This run uses the ASAP7 PDK with modified .lib files. The gates' delay, capacitance and power values were changed, so the results differ from those of the original ASAP7. The other PDK files (.lef, .gds, wire RC) are unchanged.

--- src/rtl/load_pkg.sv ---
// Shared types and byte-lane helpers for the split load unit.
// Lane helpers are written for beats of up to 8 bytes, so they serve both XLEN settings.
package load_pkg;

  typedef enum logic [1:0] {
    SZ_BYTE  = 2'd0,
    SZ_HALF  = 2'd1,
    SZ_WORD  = 2'd2,
    SZ_DWORD = 2'd3
  } load_size_e;

  typedef logic [2:0] load_state_e;

  localparam load_state_e S_IDLE  = 3'd0;
  localparam load_state_e S_REQ0  = 3'd1;
  localparam load_state_e S_WAIT0 = 3'd2;
  localparam load_state_e S_REQ1  = 3'd3;
  localparam load_state_e S_WAIT1 = 3'd4;
  localparam load_state_e S_RESP  = 3'd5;

  // Byte window of the access across two beats.
  // Bits [NB-1:0] are the beat0 strobes and bits [2NB-1:NB] are the beat1 strobes.
  function automatic logic [15:0] byte_window(input logic [2:0] off, input load_size_e size);
    logic [15:0] m;
    m = (16'd1 << (4'd1 << size)) - 16'd1;
    return m << off;
  endfunction

  function automatic logic crosses(input logic [2:0] off, input load_size_e size,
                                   input int unsigned nb);
    return (32'(off) + (32'd1 << size)) > nb;
  endfunction

  // For size 3, 1<<3 wraps to 0 in 3 bits, so the mask becomes 7: exactly the 8-byte rule.
  function automatic logic misaligned(input logic [2:0] off, input load_size_e size);
    return (off & ((3'd1 << size) - 3'd1)) != 3'd0;
  endfunction

endpackage

--- src/rtl/load_split_unit_if.sv ---
// Request, bus-read and response channels of the split load unit.
interface load_split_unit_if #(
    parameter int XLEN = 32
);
    localparam int NB = XLEN / 8;

    logic            req_valid_i;
    logic            req_ready_o;
    logic [XLEN-1:0] req_addr_i;
    logic [1:0]      req_size_i;
    logic            req_unsigned_i;

    logic            mem_req_valid_o;
    logic            mem_req_ready_i;
    logic [XLEN-1:0] mem_addr_o;
    logic [NB-1:0]   mem_rstrb_o;
    logic            mem_rvalid_i;
    logic [XLEN-1:0] mem_rdata_i;
    logic            mem_err_i;

    logic            rsp_valid_o;
    logic            rsp_ready_i;
    logic [XLEN-1:0] rsp_data_o;
    logic            rsp_misaligned_o;
    logic            rsp_err_o;

    modport slave (
        input  req_valid_i, req_addr_i, req_size_i, req_unsigned_i,
        output req_ready_o,
        output mem_req_valid_o, mem_addr_o, mem_rstrb_o,
        input  mem_req_ready_i, mem_rvalid_i, mem_rdata_i, mem_err_i,
        output rsp_valid_o, rsp_data_o, rsp_misaligned_o, rsp_err_o,
        input  rsp_ready_i
    );

    modport master (
        output req_valid_i, req_addr_i, req_size_i, req_unsigned_i,
        input  req_ready_o,
        input  mem_req_valid_o, mem_addr_o, mem_rstrb_o,
        output mem_req_ready_i, mem_rvalid_i, mem_rdata_i, mem_err_i,
        input  rsp_valid_o, rsp_data_o, rsp_misaligned_o, rsp_err_o,
        output rsp_ready_i
    );

endinterface

--- src/rtl/load_align.sv ---
// Stitches two beats, shifts the addressed bytes down, then trims and extends them to XLEN.
module load_align
    import load_pkg::*;
#(
    parameter int XLEN = 32
) (
    input  logic [XLEN-1:0]              i_beat0,
    input  logic [XLEN-1:0]              i_beat1,
    input  logic [$clog2(XLEN/8)-1:0]    i_off,
    input  load_size_e                   i_size,
    input  logic                         i_unsigned,
    output logic [XLEN-1:0]              o_data
);

    logic [2*XLEN-1:0] w_sh;
    logic [XLEN-1:0]   w_mask;
    logic              w_msb;

    assign w_sh = {i_beat1, i_beat0} >> {i_off, 3'b000};

    // A dword needs no mask; with XLEN=32 it never reaches here without an error flag.
    always_comb begin
        w_mask = '1;
        w_msb  = w_sh[63];
        case (i_size)
            SZ_BYTE: begin w_mask = XLEN'(8'hFF);         w_msb = w_sh[7];  end
            SZ_HALF: begin w_mask = XLEN'(16'hFFFF);      w_msb = w_sh[15]; end
            SZ_WORD: begin w_mask = XLEN'(32'hFFFF_FFFF); w_msb = w_sh[31]; end
            default: begin w_mask = '1;                   w_msb = w_sh[63]; end
        endcase
    end

    assign o_data = (w_sh[XLEN-1:0] & w_mask) | ({XLEN{w_msb & ~i_unsigned}} & ~w_mask);

endmodule

--- src/rtl/load_split_unit.sv ---
// Sequential load path: takes one request, issues one or two aligned bus reads,
// then returns the extended result or a trap/error flag on a valid/ready channel.
module load_split_unit
    import load_pkg::*;
#(
    parameter int XLEN               = 32,
    parameter bit SUPPORT_MISALIGNED = 1'b1
) (
    input  logic               clk_i,
    input  logic               rst_ni,
    load_split_unit_if.slave   bus
);

    localparam int NB   = XLEN / 8;
    localparam int OFFW = $clog2(NB);

    load_state_e     r_state;
    logic            r_live;
    logic [XLEN-1:0] r_addr;
    load_size_e      r_size;
    logic            r_unsigned;
    logic [XLEN-1:0] r_beat0;
    logic [XLEN-1:0] r_beat1;
    logic            r_err;
    logic            r_mis;

    logic [OFFW-1:0] w_in_off;
    load_size_e      w_in_size;
    logic            w_in_illegal;
    logic            w_in_mis;
    logic            w_ready;
    logic            w_accept;
    logic [OFFW-1:0] w_off;
    logic [2*NB-1:0] w_win;
    logic            w_cross;
    logic [XLEN-1:0] w_base;
    logic            w_resp;
    logic [XLEN-1:0] w_data;

    assign w_in_off     = bus.req_addr_i[OFFW-1:0];
    assign w_in_size    = load_size_e'(bus.req_size_i);
    assign w_in_illegal = (XLEN == 32) && (w_in_size == SZ_DWORD);
    assign w_in_mis     = misaligned(3'(w_in_off), w_in_size);

    // r_live keeps req_ready_o low while reset is asserted even though the state is IDLE.
    assign w_ready  = r_live && (r_state == S_IDLE);
    assign w_accept = w_ready && bus.req_valid_i;

    assign w_off   = r_addr[OFFW-1:0];
    assign w_win   = (2*NB)'(byte_window(3'(w_off), r_size));
    assign w_cross = crosses(3'(w_off), r_size, NB);
    assign w_base  = {r_addr[XLEN-1:OFFW], {OFFW{1'b0}}};
    assign w_resp  = (r_state == S_RESP);

    load_align #(.XLEN(XLEN)) u_align (
        .i_beat0    (r_beat0),
        .i_beat1    (r_beat1),
        .i_off      (w_off),
        .i_size     (r_size),
        .i_unsigned (r_unsigned),
        .o_data     (w_data)
    );

    assign bus.req_ready_o     = w_ready;
    assign bus.mem_req_valid_o = (r_state == S_REQ0) || (r_state == S_REQ1);

    always_comb begin
        bus.mem_addr_o  = '0;
        bus.mem_rstrb_o = '0;
        case (r_state)
            S_REQ0: begin
                bus.mem_addr_o  = w_base;
                bus.mem_rstrb_o = w_win[NB-1:0];
            end
            S_REQ1: begin
                bus.mem_addr_o  = w_base + XLEN'(NB);
                bus.mem_rstrb_o = w_win[2*NB-1:NB];
            end
            default: ;
        endcase
    end

    assign bus.rsp_valid_o      = w_resp;
    assign bus.rsp_err_o        = w_resp && r_err;
    assign bus.rsp_misaligned_o = w_resp && r_mis;
    assign bus.rsp_data_o       = (w_resp && !r_err && !r_mis) ? w_data : '0;

    always_ff @(posedge clk_i or negedge rst_ni) begin
        if (!rst_ni) begin
            r_state    <= S_IDLE;
            r_live     <= 1'b0;
            r_addr     <= '0;
            r_size     <= SZ_BYTE;
            r_unsigned <= 1'b0;
            r_beat0    <= '0;
            r_beat1    <= '0;
            r_err      <= 1'b0;
            r_mis      <= 1'b0;
        end else begin
            r_live <= 1'b1;
            case (r_state)
                S_IDLE: begin
                    if (w_accept) begin
                        r_addr     <= bus.req_addr_i;
                        r_size     <= w_in_size;
                        r_unsigned <= bus.req_unsigned_i;
                        r_beat0    <= '0;
                        r_beat1    <= '0;
                        r_err      <= w_in_illegal;
                        r_mis      <= 1'b0;
                        if (w_in_illegal) begin
                            r_state <= S_RESP;
                        end else if (w_in_mis && !SUPPORT_MISALIGNED) begin
                            r_mis   <= 1'b1;
                            r_state <= S_RESP;
                        end else begin
                            r_state <= S_REQ0;
                        end
                    end
                end
                S_REQ0: if (bus.mem_req_ready_i) r_state <= S_WAIT0;
                S_WAIT0: begin
                    if (bus.mem_rvalid_i) begin
                        r_beat0 <= bus.mem_rdata_i;
                        // A faulting first beat ends the access; the second beat is never issued.
                        if (bus.mem_err_i) begin
                            r_err   <= 1'b1;
                            r_state <= S_RESP;
                        end else if (w_cross) begin
                            r_state <= S_REQ1;
                        end else begin
                            r_state <= S_RESP;
                        end
                    end
                end
                S_REQ1: if (bus.mem_req_ready_i) r_state <= S_WAIT1;
                S_WAIT1: begin
                    if (bus.mem_rvalid_i) begin
                        r_beat1 <= bus.mem_rdata_i;
                        r_err   <= r_err | bus.mem_err_i;
                        r_state <= S_RESP;
                    end
                end
                S_RESP: if (bus.rsp_ready_i) r_state <= S_IDLE;
                default: r_state <= S_IDLE;
            endcase
        end
    end

endmodule

--- src/flat_wrapper.sv ---
// flat-port wrapper written by rule: the top's interface ports become plain ports
module load_split_unit_flat import load_pkg::*;
#(
    parameter int XLEN               = 32,
    parameter bit SUPPORT_MISALIGNED = 1'b1
)
  (clk_i, rst_ni, bus_req_valid_i, bus_req_addr_i, bus_req_size_i, bus_req_unsigned_i, bus_req_ready_o, bus_mem_req_valid_o, bus_mem_addr_o, bus_mem_rstrb_o, bus_mem_req_ready_i, bus_mem_rvalid_i, bus_mem_rdata_i, bus_mem_err_i, bus_rsp_valid_o, bus_rsp_data_o, bus_rsp_misaligned_o, bus_rsp_err_o, bus_rsp_ready_i);
  load_split_unit_if #(.XLEN(XLEN)) bus_i ();
  input  logic clk_i;
  input  logic rst_ni;
  input wire logic [$bits(bus_i.req_valid_i)-1:0] bus_req_valid_i;
  input wire logic [$bits(bus_i.req_addr_i)-1:0] bus_req_addr_i;
  input wire logic [$bits(bus_i.req_size_i)-1:0] bus_req_size_i;
  input wire logic [$bits(bus_i.req_unsigned_i)-1:0] bus_req_unsigned_i;
  output wire logic [$bits(bus_i.req_ready_o)-1:0] bus_req_ready_o;
  output wire logic [$bits(bus_i.mem_req_valid_o)-1:0] bus_mem_req_valid_o;
  output wire logic [$bits(bus_i.mem_addr_o)-1:0] bus_mem_addr_o;
  output wire logic [$bits(bus_i.mem_rstrb_o)-1:0] bus_mem_rstrb_o;
  input wire logic [$bits(bus_i.mem_req_ready_i)-1:0] bus_mem_req_ready_i;
  input wire logic [$bits(bus_i.mem_rvalid_i)-1:0] bus_mem_rvalid_i;
  input wire logic [$bits(bus_i.mem_rdata_i)-1:0] bus_mem_rdata_i;
  input wire logic [$bits(bus_i.mem_err_i)-1:0] bus_mem_err_i;
  output wire logic [$bits(bus_i.rsp_valid_o)-1:0] bus_rsp_valid_o;
  output wire logic [$bits(bus_i.rsp_data_o)-1:0] bus_rsp_data_o;
  output wire logic [$bits(bus_i.rsp_misaligned_o)-1:0] bus_rsp_misaligned_o;
  output wire logic [$bits(bus_i.rsp_err_o)-1:0] bus_rsp_err_o;
  input wire logic [$bits(bus_i.rsp_ready_i)-1:0] bus_rsp_ready_i;
  assign bus_i.req_valid_i = bus_req_valid_i;
  assign bus_i.req_addr_i = bus_req_addr_i;
  assign bus_i.req_size_i = bus_req_size_i;
  assign bus_i.req_unsigned_i = bus_req_unsigned_i;
  assign bus_req_ready_o = bus_i.req_ready_o;
  assign bus_mem_req_valid_o = bus_i.mem_req_valid_o;
  assign bus_mem_addr_o = bus_i.mem_addr_o;
  assign bus_mem_rstrb_o = bus_i.mem_rstrb_o;
  assign bus_i.mem_req_ready_i = bus_mem_req_ready_i;
  assign bus_i.mem_rvalid_i = bus_mem_rvalid_i;
  assign bus_i.mem_rdata_i = bus_mem_rdata_i;
  assign bus_i.mem_err_i = bus_mem_err_i;
  assign bus_rsp_valid_o = bus_i.rsp_valid_o;
  assign bus_rsp_data_o = bus_i.rsp_data_o;
  assign bus_rsp_misaligned_o = bus_i.rsp_misaligned_o;
  assign bus_rsp_err_o = bus_i.rsp_err_o;
  assign bus_i.rsp_ready_i = bus_rsp_ready_i;
  load_split_unit #(.XLEN(XLEN), .SUPPORT_MISALIGNED(SUPPORT_MISALIGNED)) u_core (.clk_i(clk_i), .rst_ni(rst_ni), .bus(bus_i));
endmodule
--- config.mk ---
export PLATFORM = asap7
export DESIGN_NAME = load_split_unit_flat
export DESIGN_NICKNAME = d
export VERILOG_FILES = /design/src/rtl/load_pkg.sv /design/src/rtl/load_split_unit_if.sv /design/src/rtl/load_align.sv /design/src/rtl/load_split_unit.sv /design/src/flat_wrapper.sv
export SDC_FILE = /design/constraint.sdc
export NUM_CORES = 1
export LEC_CHECK = 0
export ABC_CLOCK_PERIOD_IN_PS = 202
export BUFFER_PORTS_ARGS = -buffer_cell BUFx2_ASAP7_75t_R
export CAP_MARGIN = 20
export CORE_UTILIZATION = 45
export CORNER = TC
export CTS_CLUSTER_SIZE = 14
export DETAILED_ROUTE_END_ITERATION = 6
export PLACE_DENSITY = 0.77
export SLEW_MARGIN = 40
export SYNTH_ARGS = -nofsm -noshare
export SYNTH_HDL_FRONTEND = slang
export SYNTH_SLANG_ARGS = --single-unit
export TC_NLDM_LIB_FILES = /design/modified/asap7sc7p5t_AO_RVT_TT_nldm_211120.lib /design/modified/asap7sc7p5t_INVBUF_RVT_TT_nldm_220122.lib /design/modified/asap7sc7p5t_OA_RVT_TT_nldm_211120.lib /design/modified/asap7sc7p5t_SIMPLE_RVT_TT_nldm_211120.lib /design/modified/asap7sc7p5t_SEQ_RVT_TT_nldm_220123.lib
--- constraint.sdc ---
# times in ps, capacitances in fF
create_clock -name clk_i -period 202 [get_ports clk_i]
set_input_delay 40.4 -clock clk_i [delete_from_list [all_inputs] [get_ports clk_i]]
set_output_delay 40.4 -clock clk_i [all_outputs]
set_load 0.5 [all_outputs]
--- asap7_excerpts/config.mk ---
# From asap7/config.mk (excerpt)
# A value set with ?= is a default, which the design's own settings replace.
export DONT_USE_CELLS          = *x1p*_ASAP7* *xp*_ASAP7*
export DONT_USE_CELLS          += SDF* ICG*
export MIN_ROUTING_LAYER       ?= M2
export MIN_CLK_ROUTING_LAYER   ?= M4
export MAX_ROUTING_LAYER       ?= M7
--- asap7_excerpts/tech.lef ---
# From asap7/lef/asap7_tech_1x_201209.lef (excerpt)
LAYER M1
  TYPE ROUTING ;
  DIRECTION VERTICAL ;
  PITCH 0.036 ;
  WIDTH 0.018 ;
END M1
LAYER M2
  TYPE ROUTING ;
  DIRECTION HORIZONTAL ;
  WIDTH 0.018 ;
  PITCH 0.045 0.036 ;
END M2
LAYER M3
  TYPE ROUTING ;
  DIRECTION VERTICAL ;
  PITCH 0.036 ;
  WIDTH 0.018 ;
END M3
LAYER M4
  TYPE ROUTING ;
  DIRECTION HORIZONTAL ;
  PITCH 0.048 ;
  WIDTH 0.024 ;
END M4
LAYER M5
  TYPE ROUTING ;
  DIRECTION VERTICAL ;
  PITCH 0.048 ;
  WIDTH 0.024 ;
END M5
LAYER M6
  TYPE ROUTING ;
  DIRECTION HORIZONTAL ;
  PITCH 0.064 ;
  WIDTH 0.032 ;
END M6
LAYER M7
  TYPE ROUTING ;
  DIRECTION VERTICAL ;
  PITCH 0.064 ;
  WIDTH 0.032 ;
  TYPE ROUTING ;
  DIRECTION VERTICAL ;
END M7
# From asap7/lef/asap7sc7p5t_28_R_1x_220121a.lef (excerpt)
SITE asap7sc7p5t
  CLASS CORE ;
  SIZE 0.054 BY 0.270 ;
END asap7sc7p5t
--- asap7_excerpts/setRC.tcl ---
# From asap7/setRC.tcl (excerpt)
# kohm/um and fF/um, for estimates until the routed wires are extracted.
set_layer_rc -layer M2 -resistance 4.62311E-02 -capacitance 1.84542E-01
set_layer_rc -layer M3 -resistance 3.63251E-02 -capacitance 1.53955E-01
set_layer_rc -layer M4 -resistance 2.03083E-02 -capacitance 1.89434E-01
set_layer_rc -layer M5 -resistance 1.93005E-02 -capacitance 1.71593E-01
set_layer_rc -layer M6 -resistance 1.18619E-02 -capacitance 1.76146E-01
set_layer_rc -layer M7 -resistance 1.25311E-02 -capacitance 1.47030E-01
set_wire_rc -signal -resistance 3.23151E-02 -capacitance 1.73323E-01
set_wire_rc -clock -resistance 5.13971E-02 -capacitance 1.44549E-01
--- asap7_excerpts/modified/cells.lib ---
/* modified .lib (not the original values) */
/* An excerpt, not the whole library; the values are the modified ones that the flow read. It holds,
   for a selection of cell families, the type with the most instances after synthesis of the first
   run. It also covers part of the worst setup path after layout of the first run. Delay tables are
   given for some arcs of that path, cut to the rows and columns near its slews and loads. Of an
   arc's conditions, only those that set its delay on the path are kept. Further tables are
   examples, with their first few index points only. Units and nominal conditions, the same in each
   file, are given once. Everything else is left out. */
/* /design/modified/asap7sc7p5t_AO_RVT_TT_nldm_211120.lib (modified) */
library (asap7sc7p5t_AO_RVT_TT_nldm_211120) {
  delay_model : table_lookup;
  capacitive_load_unit (1,ff);
  leakage_power_unit : "1pW";
  time_unit : "1ps";
  voltage_unit : "1V";
  nom_voltage : 0.7;
  lu_table_template (delay_template_7x7_x1) {
    variable_1 : input_net_transition;
    variable_2 : total_output_net_capacitance;
  }
  power_lut_template (power_template_7x7_x1) {
    variable_1 : input_transition_time;
    variable_2 : total_output_net_capacitance;
  }
  cell (AO21x1_ASAP7_75t_R) {
    area : 0.08748;
    leakage_power () {
      value : 122.546;
    }
    pin (Y) {
      direction : output;
      function : "(A1 * A2) + (B)";
      timing () {
        related_pin : "A1";
        timing_sense : positive_unate;
        timing_type : combinational;
        cell_rise (delay_template_7x7_x1) {
          index_1 ("5, 10, 20");
          index_2 ("0.72, 1.44, 2.88");
          values ( \
            "12.1165, 14.4947, 18.816", \
            "12.9216, 15.2986, 19.616", \
            "14.4005, 16.78, 21.1062" \
          );
        }
      }
      internal_power () {
        related_pin : "B";
        when : "(!A1 * !A2)";
        rise_power (power_template_7x7_x1) {
          index_1 ("5, 10, 20");
          index_2 ("0.72, 1.44, 2.88");
          values ( \
            "0.0768147, 0.0798958, 0.0824182", \
            "0.0736531, 0.0765601, 0.0791753", \
            "0.0705554, 0.0730054, 0.0763055" \
          );
        }
      }
    }
    pin (A1) {
      direction : input;
      capacitance : 0.650549;
    }
    pin (A2) {
      direction : input;
      capacitance : 0.666923;
    }
    pin (B) {
      direction : input;
      capacitance : 0.667762;
    }
  }
}
/* /design/modified/asap7sc7p5t_INVBUF_RVT_TT_nldm_220122.lib (modified) */
library (asap7sc7p5t_INVBUF_RVT_TT_nldm_211120) {
  lu_table_template (delay_template_7x7_x1) {
    variable_1 : input_net_transition;
    variable_2 : total_output_net_capacitance;
  }
  cell (BUFx2_ASAP7_75t_R) {
    area : 0.0729;
    leakage_power () {
      value : 75.0343;
    }
    pin (Y) {
      direction : output;
      function : "A";
    }
    pin (A) {
      direction : input;
      capacitance : 0.662506;
    }
  }
  cell (BUFx3_ASAP7_75t_R) {
    area : 0.08748;
    pin (Y) {
      direction : output;
      function : "A";
      timing () {
        related_pin : "A";
        timing_sense : positive_unate;
        timing_type : combinational;
        cell_rise (delay_template_7x7_x1) {
          index_1 ("5, 10, 20");
          index_2 ("1.44, 2.88");
          values ( \
            "7.66795, 8.8715", \
            "8.554, 9.75155", \
            "10.1997, 11.3853" \
          );
        }
      }
    }
    pin (A) {
      direction : input;
      capacitance : 0.780692;
    }
  }
  cell (INVx1_ASAP7_75t_R) {
    area : 0.04374;
    leakage_power () {
      value : 51.6704;
    }
    pin (Y) {
      direction : output;
      function : "!A";
      timing () {
        related_pin : "A";
        timing_sense : negative_unate;
        timing_type : combinational;
        cell_rise (delay_template_7x7_x1) {
          index_1 ("5, 10, 20");
          index_2 ("0.72, 1.44");
          values ( \
            "5.80201, 8.26665", \
            "7.30746, 9.75736", \
            "9.73829, 12.8256" \
          );
        }
      }
    }
    pin (A) {
      direction : input;
      capacitance : 0.663323;
    }
  }
}
/* /design/modified/asap7sc7p5t_OA_RVT_TT_nldm_211120.lib (modified) */
library (asap7sc7p5t_OA_RVT_TT_nldm_211120) {
  lu_table_template (delay_template_7x7_x1) {
    variable_1 : input_net_transition;
    variable_2 : total_output_net_capacitance;
  }
  power_lut_template (power_template_7x7_x1) {
    variable_1 : input_transition_time;
    variable_2 : total_output_net_capacitance;
  }
  cell (OA211x2_ASAP7_75t_R) {
    area : 0.11664;
    leakage_power () {
      value : 96.6521;
    }
    pin (Y) {
      direction : output;
      function : "(A1 * B * C) + (A2 * B * C)";
      timing () {
        related_pin : "A1";
        timing_sense : positive_unate;
        timing_type : combinational;
        cell_rise (delay_template_7x7_x1) {
          index_1 ("5, 10, 20");
          index_2 ("1.44, 2.88");
          values ( \
            "15.1085, 17.513", \
            "15.9178, 18.3252", \
            "17.6953, 20.094" \
          );
        }
      }
      internal_power () {
        related_pin : "C";
        when : "(!A1 * A2 * B)";
        rise_power (power_template_7x7_x1) {
          index_1 ("5, 10, 20");
          index_2 ("1.44, 2.88, 5.76");
          values ( \
            "0.200696, 0.207288, 0.215711", \
            "0.198594, 0.205335, 0.214336", \
            "0.197097, 0.203321, 0.211781" \
          );
        }
      }
    }
    pin (A1) {
      direction : input;
      capacitance : 0.649162;
    }
    pin (A2) {
      direction : input;
      capacitance : 0.687488;
    }
    pin (B) {
      direction : input;
      capacitance : 0.52377;
    }
    pin (C) {
      direction : input;
      capacitance : 0.537924;
    }
  }
}
/* /design/modified/asap7sc7p5t_SIMPLE_RVT_TT_nldm_211120.lib (modified) */
library (asap7sc7p5t_SIMPLE_RVT_TT_nldm_211120) {
  lu_table_template (delay_template_7x7_x1) {
    variable_1 : input_net_transition;
    variable_2 : total_output_net_capacitance;
  }
  cell (AND2x2_ASAP7_75t_R) {
    area : 0.08748;
    pin (Y) {
      direction : output;
      function : "(A * B)";
      timing () {
        related_pin : "B";
        timing_sense : positive_unate;
        timing_type : combinational;
        cell_rise (delay_template_7x7_x1) {
          index_1 ("5, 10, 20");
          index_2 ("1.44, 2.88, 5.76");
          values ( \
            "11.0508, 13.1098, 16.6968", \
            "11.9939, 14.049, 17.6232", \
            "13.7314, 15.7713, 19.3561" \
          );
        }
      }
    }
    pin (A) {
      direction : input;
      capacitance : 0.633157;
    }
    pin (B) {
      direction : input;
      capacitance : 0.689482;
    }
  }
  cell (AND3x1_ASAP7_75t_R) {
    area : 0.08748;
    leakage_power () {
      value : 104.79;
    }
    pin (Y) {
      direction : output;
      function : "(A * B * C)";
    }
    pin (A) {
      direction : input;
      capacitance : 0.772579;
    }
    pin (B) {
      direction : input;
      capacitance : 0.72445;
    }
    pin (C) {
      direction : input;
      capacitance : 0.7235;
    }
  }
  cell (NAND2x1_ASAP7_75t_R) {
    area : 0.08748;
    leakage_power () {
      value : 100.359;
    }
    pin (Y) {
      direction : output;
      function : "(!A) + (!B)";
      timing () {
        related_pin : "A";
        timing_sense : negative_unate;
        timing_type : combinational;
        cell_rise (delay_template_7x7_x1) {
          index_1 ("5, 10");
          index_2 ("0.72, 1.44");
          values ( \
            "6.33003, 8.13819", \
            "7.37642, 9.24394" \
          );
        }
      }
    }
    pin (A) {
      direction : input;
      capacitance : 1.0892;
    }
    pin (B) {
      direction : input;
      capacitance : 1.08936;
    }
  }
  cell (NOR2x1_ASAP7_75t_R) {
    area : 0.08748;
    leakage_power () {
      value : 77.9597;
    }
    pin (Y) {
      direction : output;
      function : "(!A * !B)";
      timing () {
        related_pin : "A";
        timing_sense : negative_unate;
        timing_type : combinational;
        cell_rise (delay_template_7x7_x1) {
          index_1 ("5, 10");
          index_2 ("0.72, 1.44");
          values ( \
            "6.64724, 8.65669", \
            "7.72415, 9.74946" \
          );
        }
      }
    }
    pin (A) {
      direction : input;
      capacitance : 0.991346;
    }
    pin (B) {
      direction : input;
      capacitance : 1.00701;
    }
  }
  cell (OR3x1_ASAP7_75t_R) {
    area : 0.08748;
    leakage_power () {
      value : 66.187;
    }
    pin (Y) {
      direction : output;
      function : "(A) + (B) + (C)";
    }
    pin (A) {
      direction : input;
      capacitance : 0.573764;
    }
    pin (B) {
      direction : input;
      capacitance : 0.53647;
    }
    pin (C) {
      direction : input;
      capacitance : 0.536748;
    }
  }
  cell (OR4x1_ASAP7_75t_R) {
    area : 0.10206;
    pin (Y) {
      direction : output;
      function : "(A) + (B) + (C) + (D)";
      timing () {
        related_pin : "A";
        timing_sense : positive_unate;
        timing_type : combinational;
        cell_fall (delay_template_7x7_x1) {
          index_1 ("5, 10");
          index_2 ("0.72, 1.44, 2.88");
          values ( \
            "18.1024, 20.4299, 24.1796", \
            "18.5503, 20.87, 24.6381" \
          );
        }
      }
    }
    pin (A) {
      direction : input;
      capacitance : 0.57829;
    }
    pin (B) {
      direction : input;
      capacitance : 0.535299;
    }
    pin (C) {
      direction : input;
      capacitance : 0.531344;
    }
    pin (D) {
      direction : input;
      capacitance : 0.550215;
    }
  }
  cell (OR5x1_ASAP7_75t_R) {
    area : 0.11664;
    pin (Y) {
      direction : output;
      function : "(A) + (B) + (C) + (D) + (E)";
      timing () {
        related_pin : "B";
        timing_sense : positive_unate;
        timing_type : combinational;
        cell_fall (delay_template_7x7_x1) {
          index_1 ("10, 20, 40");
          index_2 ("1.44, 2.88, 5.76");
          values ( \
            "26.1563, 30.2832, 37.0564", \
            "27.3685, 31.4999, 38.2667", \
            "29.8342, 33.962, 40.7259" \
          );
        }
      }
    }
    pin (A) {
      direction : input;
      capacitance : 0.501161;
    }
    pin (B) {
      direction : input;
      capacitance : 0.455577;
    }
    pin (C) {
      direction : input;
      capacitance : 0.453966;
    }
    pin (D) {
      direction : input;
      capacitance : 0.454577;
    }
    pin (E) {
      direction : input;
      capacitance : 0.490766;
    }
  }
  cell (TIEHIx1_ASAP7_75t_R) {
    area : 0.04374;
    leakage_power () {
      value : 1.00836;
    }
    pin (H) {
      direction : output;
      function : "1";
    }
  }
  cell (XOR2x2_ASAP7_75t_R) {
    area : 0.16038;
    leakage_power () {
      value : 222.544;
    }
    pin (Y) {
      direction : output;
      function : "(A * !B) + (!A * B)";
      timing () {
        related_pin : "B";
        timing_sense : negative_unate;
        timing_type : combinational;
        when : "A";
        cell_rise (delay_template_7x7_x1) {
          index_1 ("10, 20, 40");
          index_2 ("1.44, 2.88");
          values ( \
            "19.8794, 22.078", \
            "21.8889, 24.0871", \
            "25.2971, 27.5335" \
          );
        }
      }
    }
    pin (A) {
      direction : input;
      capacitance : 1.23392;
    }
    pin (B) {
      direction : input;
      capacitance : 1.30252;
    }
  }
}
/* /design/modified/asap7sc7p5t_SEQ_RVT_TT_nldm_220123.lib (modified) */
library (asap7sc7p5t_SEQ_RVT_TT_nldm_220123) {
  lu_table_template (delay_template_7x7) {
    variable_1 : input_net_transition;
    variable_2 : total_output_net_capacitance;
  }
  power_lut_template (passive_power_template_7x1) {
    variable_1 : input_transition_time;
  }
  cell (DFFASRHQNx1_ASAP7_75t_R) {
    area : 0.37908;
    leakage_power () {
      value : 239.501;
    }
    pin (QN) {
      direction : output;
      function : "IQN";
      timing () {
        related_pin : "CLK";
        timing_sense : non_unate;
        timing_type : rising_edge;
        cell_fall (delay_template_7x7) {
          index_1 ("10, 20, 40");
          index_2 ("0.72, 1.44, 2.88, 5.76");
          values ( \
            "37.2792, 41.302, 47.5723, 56.8384", \
            "39.5958, 43.6197, 49.8913, 59.159", \
            "43.4998, 47.5285, 53.802, 63.0725" \
          );
        }
      }
    }
    pin (CLK) {
      direction : input;
      capacitance : 0.606398;
      internal_power () {
        when : "(!D * !RESETN * !SETN * !QN)";
        rise_power (passive_power_template_7x1) {
          index_1 ("5, 10, 20");
          values ( \
            "0.232302, 0.229774, 0.225528" \
          );
        }
      }
    }
    pin (D) {
      direction : input;
      capacitance : 0.735799;
    }
    pin (RESETN) {
      direction : input;
      capacitance : 0.969125;
    }
    pin (SETN) {
      direction : input;
      capacitance : 1.41408;
    }
    ff (IQN,IQNN) {
      clear : "!SETN";
      clocked_on : "CLK";
      next_state : "!D";
      preset : "!RESETN";
    }
  }
}
# results with the modified .lib
# Cells and area after synthesis of the first run, for the excerpt's cell types
# cell n area_um2
set synth_cell_usage {}
lappend synth_cell_usage {AO21x1 101 8.835}
lappend synth_cell_usage {DFFASRHQNx1 96 36.392}
lappend synth_cell_usage {AND3x1 88 7.698}
lappend synth_cell_usage {OA211x2 67 7.815}
lappend synth_cell_usage {INVx1 67 2.931}
lappend synth_cell_usage {NAND2x1 61 5.336}
lappend synth_cell_usage {BUFx2 60 4.374}
lappend synth_cell_usage {NOR2x1 39 3.412}
lappend synth_cell_usage {OR3x1 18 1.575}
lappend synth_cell_usage {AND2x2 12 1.050}
lappend synth_cell_usage {OR4x1 9 0.919}
lappend synth_cell_usage {OR5x1 6 0.700}
lappend synth_cell_usage {XOR2x2 5 0.802}
lappend synth_cell_usage {BUFx3 1 0.087}
lappend synth_cell_usage {TIEHIx1 1 0.044}
lappend synth_cell_usage {{types not in the excerpt (11)} 97 10.323}
lappend synth_cell_usage {{all cells} 728 92.291}

# Worst setup path after layout of the first run, arc by arc
# With extracted wires. A load is pins plus wire; the timer also models wire resistance, so a delay can differ from the table's value at that load.
dict set report layout_path_start {
  path_type {reg-to-output}
  launch_clk_at_ps 34.1
}
# cell pins edges wire_delay_in_ps input_slew_ps load_cap_fF arc_delay_ps
set layout_arcs {}
lappend layout_arcs {DFFASRHQNx1 {CLK -> QN} {rise -> fall} 0.0 17.4 1.49 43.2}
lappend layout_arcs {OR5x1 {D -> Y} {fall -> fall} 0.1 19.4 0.89 27.8}
lappend layout_arcs {OR4x1 {A -> Y} {fall -> fall} 0.1 9.8 2.86 24.3}
lappend layout_arcs {OR5x1 {B -> Y} {fall -> fall} 0.4 17.0 4.11 33.8}
lappend layout_arcs {XOR2x2 {B -> Y} {fall -> rise} 0.4 23.9 0.71 21.4}
lappend layout_arcs {AND2x2 {B -> Y} {rise -> rise} 0.0 5.7 0.82 10.3}
lappend layout_arcs {BUFx3 {A -> Y} {rise -> rise} 0.0 5.2 0.62 7.0}
dict set report layout_capture {
  arrival_ps 203.2
  required_ps 161.6
  path_slack_ps -41.6
}

# results with the modified .lib
==> results of run 1 <==
-- metal layers --
| layer | routed length (um) | vias up | share of wire |
|---|---|---|---|
| M1 | - | 3067 | - |
| M2 | 806 | 4489 | 0.32 |
| M3 | 1267 | 758 | 0.50 |
| M4 | 380 | 90 | 0.15 |
| M5 | 91 | 0 | 0.036 |
| M6 | 0 | 0 | 0 |
| M7 | 0 | - | 0 |
-- power breakdown --
part	total (uW)	switching, uW	internal (uW)
registers	909	183	727
logic	2730	1430	1300
clock network	350	254	96.1
-- flip-flops by register name, summed over array words and instances, names as in the netlist --
name,cells
u_core.r_state,3
u_core.r_beat1,24
u_core.r_err,1
u_core.r_size,2
u_core.r_beat0,32
u_core.r_live,1
u_core.r_unsigned,1
u_core.r_addr,32
-- critical path: cells and delay by family, from the launching register on --
family	cells	cell delay [ps]
XOR/XNOR	1	21
flip-flops	1	43
buffers and inverters	1	7
AND/OR/NAND/NOR	4	96
-- cells by family after synthesis --
group           count (synthesis)  share of synthesized area
compound gates                250                     0.2761
other cells                     2                  0.0009479
simple gates                  246                     0.2381
xor+xnor                        6                    0.01043
flops                          96                     0.3943
buf+inv                       128                    0.08009
-- through the flow --
stage	total power, uW	setup WS [ps]
2_1_floorplan	2691	-14.63
3_3_place_gp	3139	-8.425
3_5_place_dp	3154	-9.118
4_1_cts	3691	-41.91
5_1_grt	4107	-46.72
6_report	3993	-41.62
-- worst min path at each step --
stage / startpoint / to / slack [ps] / cells after the start
floorplan: rst_ni / u_core.r_addr[0]$_DFFE_PN0P_ / 26 / 0
global placement: u_core.r_err$_DFFE_PN0P_ / u_core.r_err$_DFFE_PN0P_ / 45 / 1
detailed placement: u_core.r_err$_DFFE_PN0P_ / u_core.r_err$_DFFE_PN0P_ / 45 / 1
CTS: rst_ni / u_core.r_addr[16]$_DFFE_PN0P_ / 12 / 1
global route: rst_ni / u_core.r_addr[16]$_DFFE_PN0P_ / 9 / 1
finish: rst_ni / u_core.r_addr[16]$_DFFE_PN0P_ / 8 / 1
-- cell usage after synthesis (all sizes together) --
cell type,count
BUF,61
OR2,9
AOI221,1
OR5,6
AND4,1
OAI21,15
TIEHI,1
DFFASRHQN,96
AND5,2
NOR3,1
OA21,56
NOR2,39
AND2,12
TIELO,1
XNOR2,1
OA211,67
AOI21,7
AO21,101
AND3,88
OR4,9
INV,67
OR3,18
NAND2,61
AO32,3
XOR2,5
-- final cells by class --
| class | instances | area share |
|---|---|---|
| well taps | 104 | 0.02413 |
| tie cells | 100 | 0.03481 |
| flip-flops and latches | 96 | 0.2896 |
| inverters | 67 | 0.02402 |
| clock inverters | 5 | 0.005917 |
| clock buffers | 11 | 0.009166 |
| repair buffers | 269 | 0.2167 |
| multi-input cells | 502 | 0.3956 |
-- timing repair --
action,CTS,global route
setup endpoints to repair,67,66
gates resized for setup,77,72
setup buffers,22,25
gates cloned,5,11
pin swaps,55,48
==> qor.yml, run 1 <==
placed_design:
  portBuffers: 143
  dp.cells: 1081
  dp_hpwl_um: 1694
  globalplace.congestion: 0.5774
  dpl_cell_area_um2: 112.7
detailed_routing:
  drt_pass1_iterations: 4
  routed-via-count: 8404
  ant_nets: 0
  drt_iter0_markers: 233
  viasPerCell: 7.282
  finalWirelength_um: 2546
  drc: 0
  wire_per_inst_um: 2.206
yosys:
  avgSynthCellArea_um2: 0.1268
  synth_area_um2: 92.29
  yosys_warnings: 1
  synth_area_leaders: "DFFASRHQNx1, AO21x1, OA211x2"
  yosysTopAreaCell: "DFFASRHQNx1"
  synth_top_area_frac: 0.3943
  synth_cell_type_count: 26
  ys_seq_area_frac: 0.3943
  synth-seq-cells: 96
  syn_inst: 728
grt:
  grtUsagem3: 0.2123
  globalRoute.busiestLayer: "M2"
  grt_pass1_wl_um: 3667
  grt_pass1_vias: 7262
  grt_start_max_net_pins: 40
  grt.m2_usage: 0.2469
  gr-total-overflow: 0
  m4_usage: 0.03839
  grt_use_total: 0.1081
die:
  row_count: 52
  initial_core_util: 0.4611
  fp.dieH_um: 16.32
  core_area_um2: 200.2
  die_w_um: 16.32
  ios: 147
  fp.dieArea_um2: 266.4
clock_tree:
  numCtsBuffers: 9
  clk_latency_ps: 36
  cts_tree: "done"
  cts.htree.levels: 3
  holdBufCountCts: 0
  cts_sinks: 96
  cts_buffer_depth: 2
  root_buffer: "BUFx4"
  cts.clk_slew.worst_paths_ps: 18
worst_hold_path:
  hp-class: "input port to asynchronous set/reset pin"
worst_setup_path:
  crit_fanout: 4
  cp-end-kind: "output port"
  critPathSlowestCell: "DFFASRHQNx1"
  critical_path.startpoint: "u_core.r_addr[9]$_DFFE_PN0P_"
  rrSetupSlack_ps: 3
  reg2reg_from: "u_core.r_state[1]$_DFFE_PN0P_"
  worstSetupPathType: "flop to output port"
  critical_path.cell_chain: "OR5x1 > OR4x1 > OR5x1 > XOR2x2 > AND2x2 > BUFx3"
  reg2reg_depth: 10
  critPathLaunchType: "flop"
  r2r-end: "u_core.r_beat0[3]$_DFFE_PN0P_"
  cpMostUsedCell: "OR5x1"
  critPathMaxStageDelay_ps: 43
  critPathRequiredTime_ps: 162
  critical_path_arrival_ps: 203
  cp-endpoint: "bus_mem_addr_o[30]"
final_layout:
  multi_input_area_um2: 49.72
  area_growth_pct: 36.16
  seqCellArea_um2: 36.39
  num-fill-cells: 988
  final_nets: 1119
  fin_util: 0.6278
  drive_gt1_frac: 0.4333
  mostFrequentLayoutCells: "BUFx3, AO21x1, TIEHIx1"
  final_common_cell: "BUFx3"
  diodes: 0
  final_area_um2: 125.7
  fin_cells: 1154
timing:
  fin_skew_ps: 3.667
  fmax_ghz: 4.105
  holdWs_ps: 7.613
  setup_viol: 67
  drv_slew: 0
  relSlewSlack: 0.7249
  post-route-min-period_ps: 243.6
  worst_slack_ps: -41.62
  hold_violations: 0
  min_period_over_period: 1.206
  finalSetupTns_ps: -1747
  grt_setup_unrepaired: "true"
  tightest_slew_ps: 88.04
pwr:
  ir_drop_v: 0.008934
  power_density_nw_per_um2: 31770
  p_leak_uw: 0.08203
run_status:
  failed_checks: "setup timing"
  status: "complete, but fails checks"
flow_run:
  max_cap_viol_count: 0
(Power assumes the default switching activity.)
==> run 2, diff against run 1 <==
SKIP_CTS_REPAIR_TIMING = 1   (was default)
# results with the modified .lib
==> run 2 against run 1 <==
Sequential cell count stayed put. Wire length is 2.6% lower. Worst hold slack better by 1.5 ps. Sequential share of layout area is 0.27 points higher. Largest cell class unchanged. Cell count is 0.87% lower. Highest routed layer unchanged. Total power is 1.4% lower. Die area stayed put. First-iteration DRC count is 16% lower. The flow still finishes with violations (setup timing). Via count is 2.0% lower. Sequential power is 0.6% higher. Count of clock-buffer cells in the layout stayed put.
==> qor.yml, run 2 (synthesis gave the netlist of run 1 again) <==
detailed_routing:
  viasPerCell: 7.200  # -1.1%
  drt_pass1_iterations: 4  # unchanged
  routed-via-count: 8237  # -2.0%
  wire_per_inst_um: 2.167  # -1.8%
  wl_m2_um: 794  # -1.5%
  m3_length_um: 1215  # -4.1%
  drt_iter0_markers: 196  # -16%
  m4_length_um: 369  # -2.9%
  drc: 0  # unchanged
  finalWirelength_um: 2479  # -2.6%
  ant_nets: 0  # unchanged
worst_setup_path:
  crit_buf_inv: 2  # +1
  r2r-end: "u_core.r_beat0[31]$_DFFE_PN0P_"
  reg2reg_depth: 10  # unchanged
  crit_fanout: 4  # unchanged
  critPathRequiredTime_ps: 162  # about the same
  critical_path_arrival_ps: 207  # +4 ps
  critical_path.cell_chain: "OR5x1 > OR3x1 > OR5x1 > BUFx3 > OAI21x1 > AND3x1 > BUFx3"
  critical_path.startpoint: "u_core.r_state[1]$_DFFE_PN0P_"
  reg2reg_from: "u_core.r_state[1]$_DFFE_PN0P_"
  cp-end-kind: "output port"
  critPathLaunchType: "flop"
  cp_top_family: "simple AND/OR/NAND/NOR gates"
  rrSetupSlack_ps: -9  # -11 ps
  worstSetupPathType: "flop to output port"
  critPathMaxStageDelay_ps: 49  # +6 ps
  critPathSlowestCell: "DFFASRHQNx1"
placed_design:
  dp_hpwl_um: 1694  # unchanged
  portBuffers: 143  # unchanged
  pre_cts_slack_ps: -9.118  # unchanged
  globalplace.congestion: 0.5774  # unchanged
die:
  die_w_um: 16.32  # unchanged
  ios: 147  # unchanged
  fp.dieArea_um2: 266.4  # unchanged
  row_count: 52  # unchanged
  fp.dieH_um: 16.32  # unchanged
  core_area_um2: 200.2  # unchanged
  initial_core_util: 0.4611  # unchanged
clock_tree:
  cts_sinks: 96  # unchanged
  root_buffer: "BUFx4"
  cts.htree.levels: 3  # unchanged
  cts.clk_slew.worst_paths_ps: 18  # about the same
  clk_latency_ps: 36  # about the same
  cts_tree: "done"
  numCtsBuffers: 9  # unchanged
  cts_buffer_depth: 2  # unchanged
final_layout:
  num-fill-cells: 1008  # +2.0%
  mostFrequentLayoutCells: "BUFx3, AO21x1, TIEHIx1"
  diodes: 0  # unchanged
  multi_input_area_um2: 49.78  # +0.12%
  area_growth_pct: 34.88
  drive_gt1_frac: 0.4308  # -0.002564
  reg.largest.list: "u_core.r_addr (32), u_core.r_beat0 (32), u_core.r_beat1 (24)"
  final_common_cell: "BUFx3"
  final_nets: 1109  # -0.89%
  seqCellArea_um2: 36.39  # unchanged
grt:
  grt_start_max_net_pins: 79  # +98%
  grtUsagem3: 0.2000  # -0.01232
  grt_pass1_vias: 7092  # -2.3%
  m4_usage: 0.03750  # -0.0008893
  grt_use_total: 0.1027  # -0.005354
  grt_pass1_wl_um: 3496  # -4.7%
  gr-total-overflow: 0  # unchanged
  grt.m2_usage: 0.2352  # -0.01172
  globalRoute.busiestLayer: "M2"
timing:
  fin_skew_ps: 4.202  # +0.5351 ps
  post-route-min-period_ps: 247.2  # +3.528 ps
  setup_viol: 85  # +27%
  fmax_ghz: 4.046  # -1.4%
  hold_violations: 0  # unchanged
  worst_slack_ps: -45.15  # -3.528 ps
  drv_slew: 0  # unchanged
  grt_setup_unrepaired: "true"
  relSlewSlack: 0.7351  # +0.01025
  holdWs_ps: 9.154  # +1.540 ps
  tightest_slew_ps: 84.77  # -3.279 ps
  finalSetupTns_ps: -1923  # -176.7 ps
  min_period_over_period: 1.224  # +0.01746
pwr:
  p_leak_uw: 0.08091  # -1.4%
  power_density_nw_per_um2: 31630  # -0.46%
  finalPower_uw: 3937  # -1.4%
  ir_drop_v: 0.009648  # +8.0%
worst_hold_path:
  hp-class: "input port to asynchronous set/reset pin"
run_status:
  failed_checks: "setup timing"
  status: "complete, but fails checks"
flow_run:
  max_cap_viol_count: 0  # unchanged
[run 2: cell types whose count changed in the layout (fill, tap and decap cells not counted), sizes merged]
cell | before | now
BUF | 280 | 270
[run 2: metrics by stage]
| stage | instance area, um^2 | std cells | utilization |
|---|---|---|---|
| 2_1_floorplan | 96.64 | 826 | - |
| 3_3_place_gp | 112.7 | 1081 | 0.5630 |
| 3_5_place_dp | 112.7 | 1081 | 0.5630 |
| 4_1_cts | 114.6 | 1097 | 0.5725 |
| 5_1_grt | 124.5 | 1144 | 0.6219 |
| 6_report | 124.5 | 1144 | 0.6219 |
[run 2: worst register-to-register path: stages (launching register included)]
cell and delay [ps]:
DFFASRHQNx1 48, BUFx3 11, BUFx3 8, BUFx6f 8, BUFx12f 9, BUFx3 12
AND5x2 24, AO21x1 15, BUFx8 14, AND3x1 36, AO21x1 12
[run 2: how the worst max path moves through the flow]
stage                         end  slack [ps]  depth (start not counted)
6_report       bus_mem_addr_o[31]         -45                          7
5_1_grt        bus_mem_addr_o[31]         -50                          7
4_1_cts        bus_mem_addr_o[30]         -48                          6
3_5_place_dp   bus_mem_addr_o[30]          -9                          6
3_3_place_gp   bus_mem_addr_o[30]          -8                          6
2_1_floorplan  bus_mem_addr_o[28]         -15                          6
[run 2: area by class of cell]
type                            instances  area share
Clock inverter                          5    0.005973
Tie cell                              100     0.03514
Timing Repair Buffer                  259      0.2082
Multi-Input combinational cell        502      0.3999
Inverter                               67     0.02483
Sequential cell                        96      0.2923
Clock buffer                           11    0.009253
Tap cell                              104     0.02436
[run 2: power by group]
group	leakage (uW)	switching, uW	internal [uW]	total (uW)
combinational	0.0670	1400	1270	2680
sequential	0.0125	187	727	914
clock	0.00143	251	96.1	347
[run 2: metal layers]
metal	part of all wire	up-vias
M7	0	-
M6	0	0
M5	0.040	0
M4	0.15	99
M3	0.49	714
M2	0.32	4377
M1	-	3047
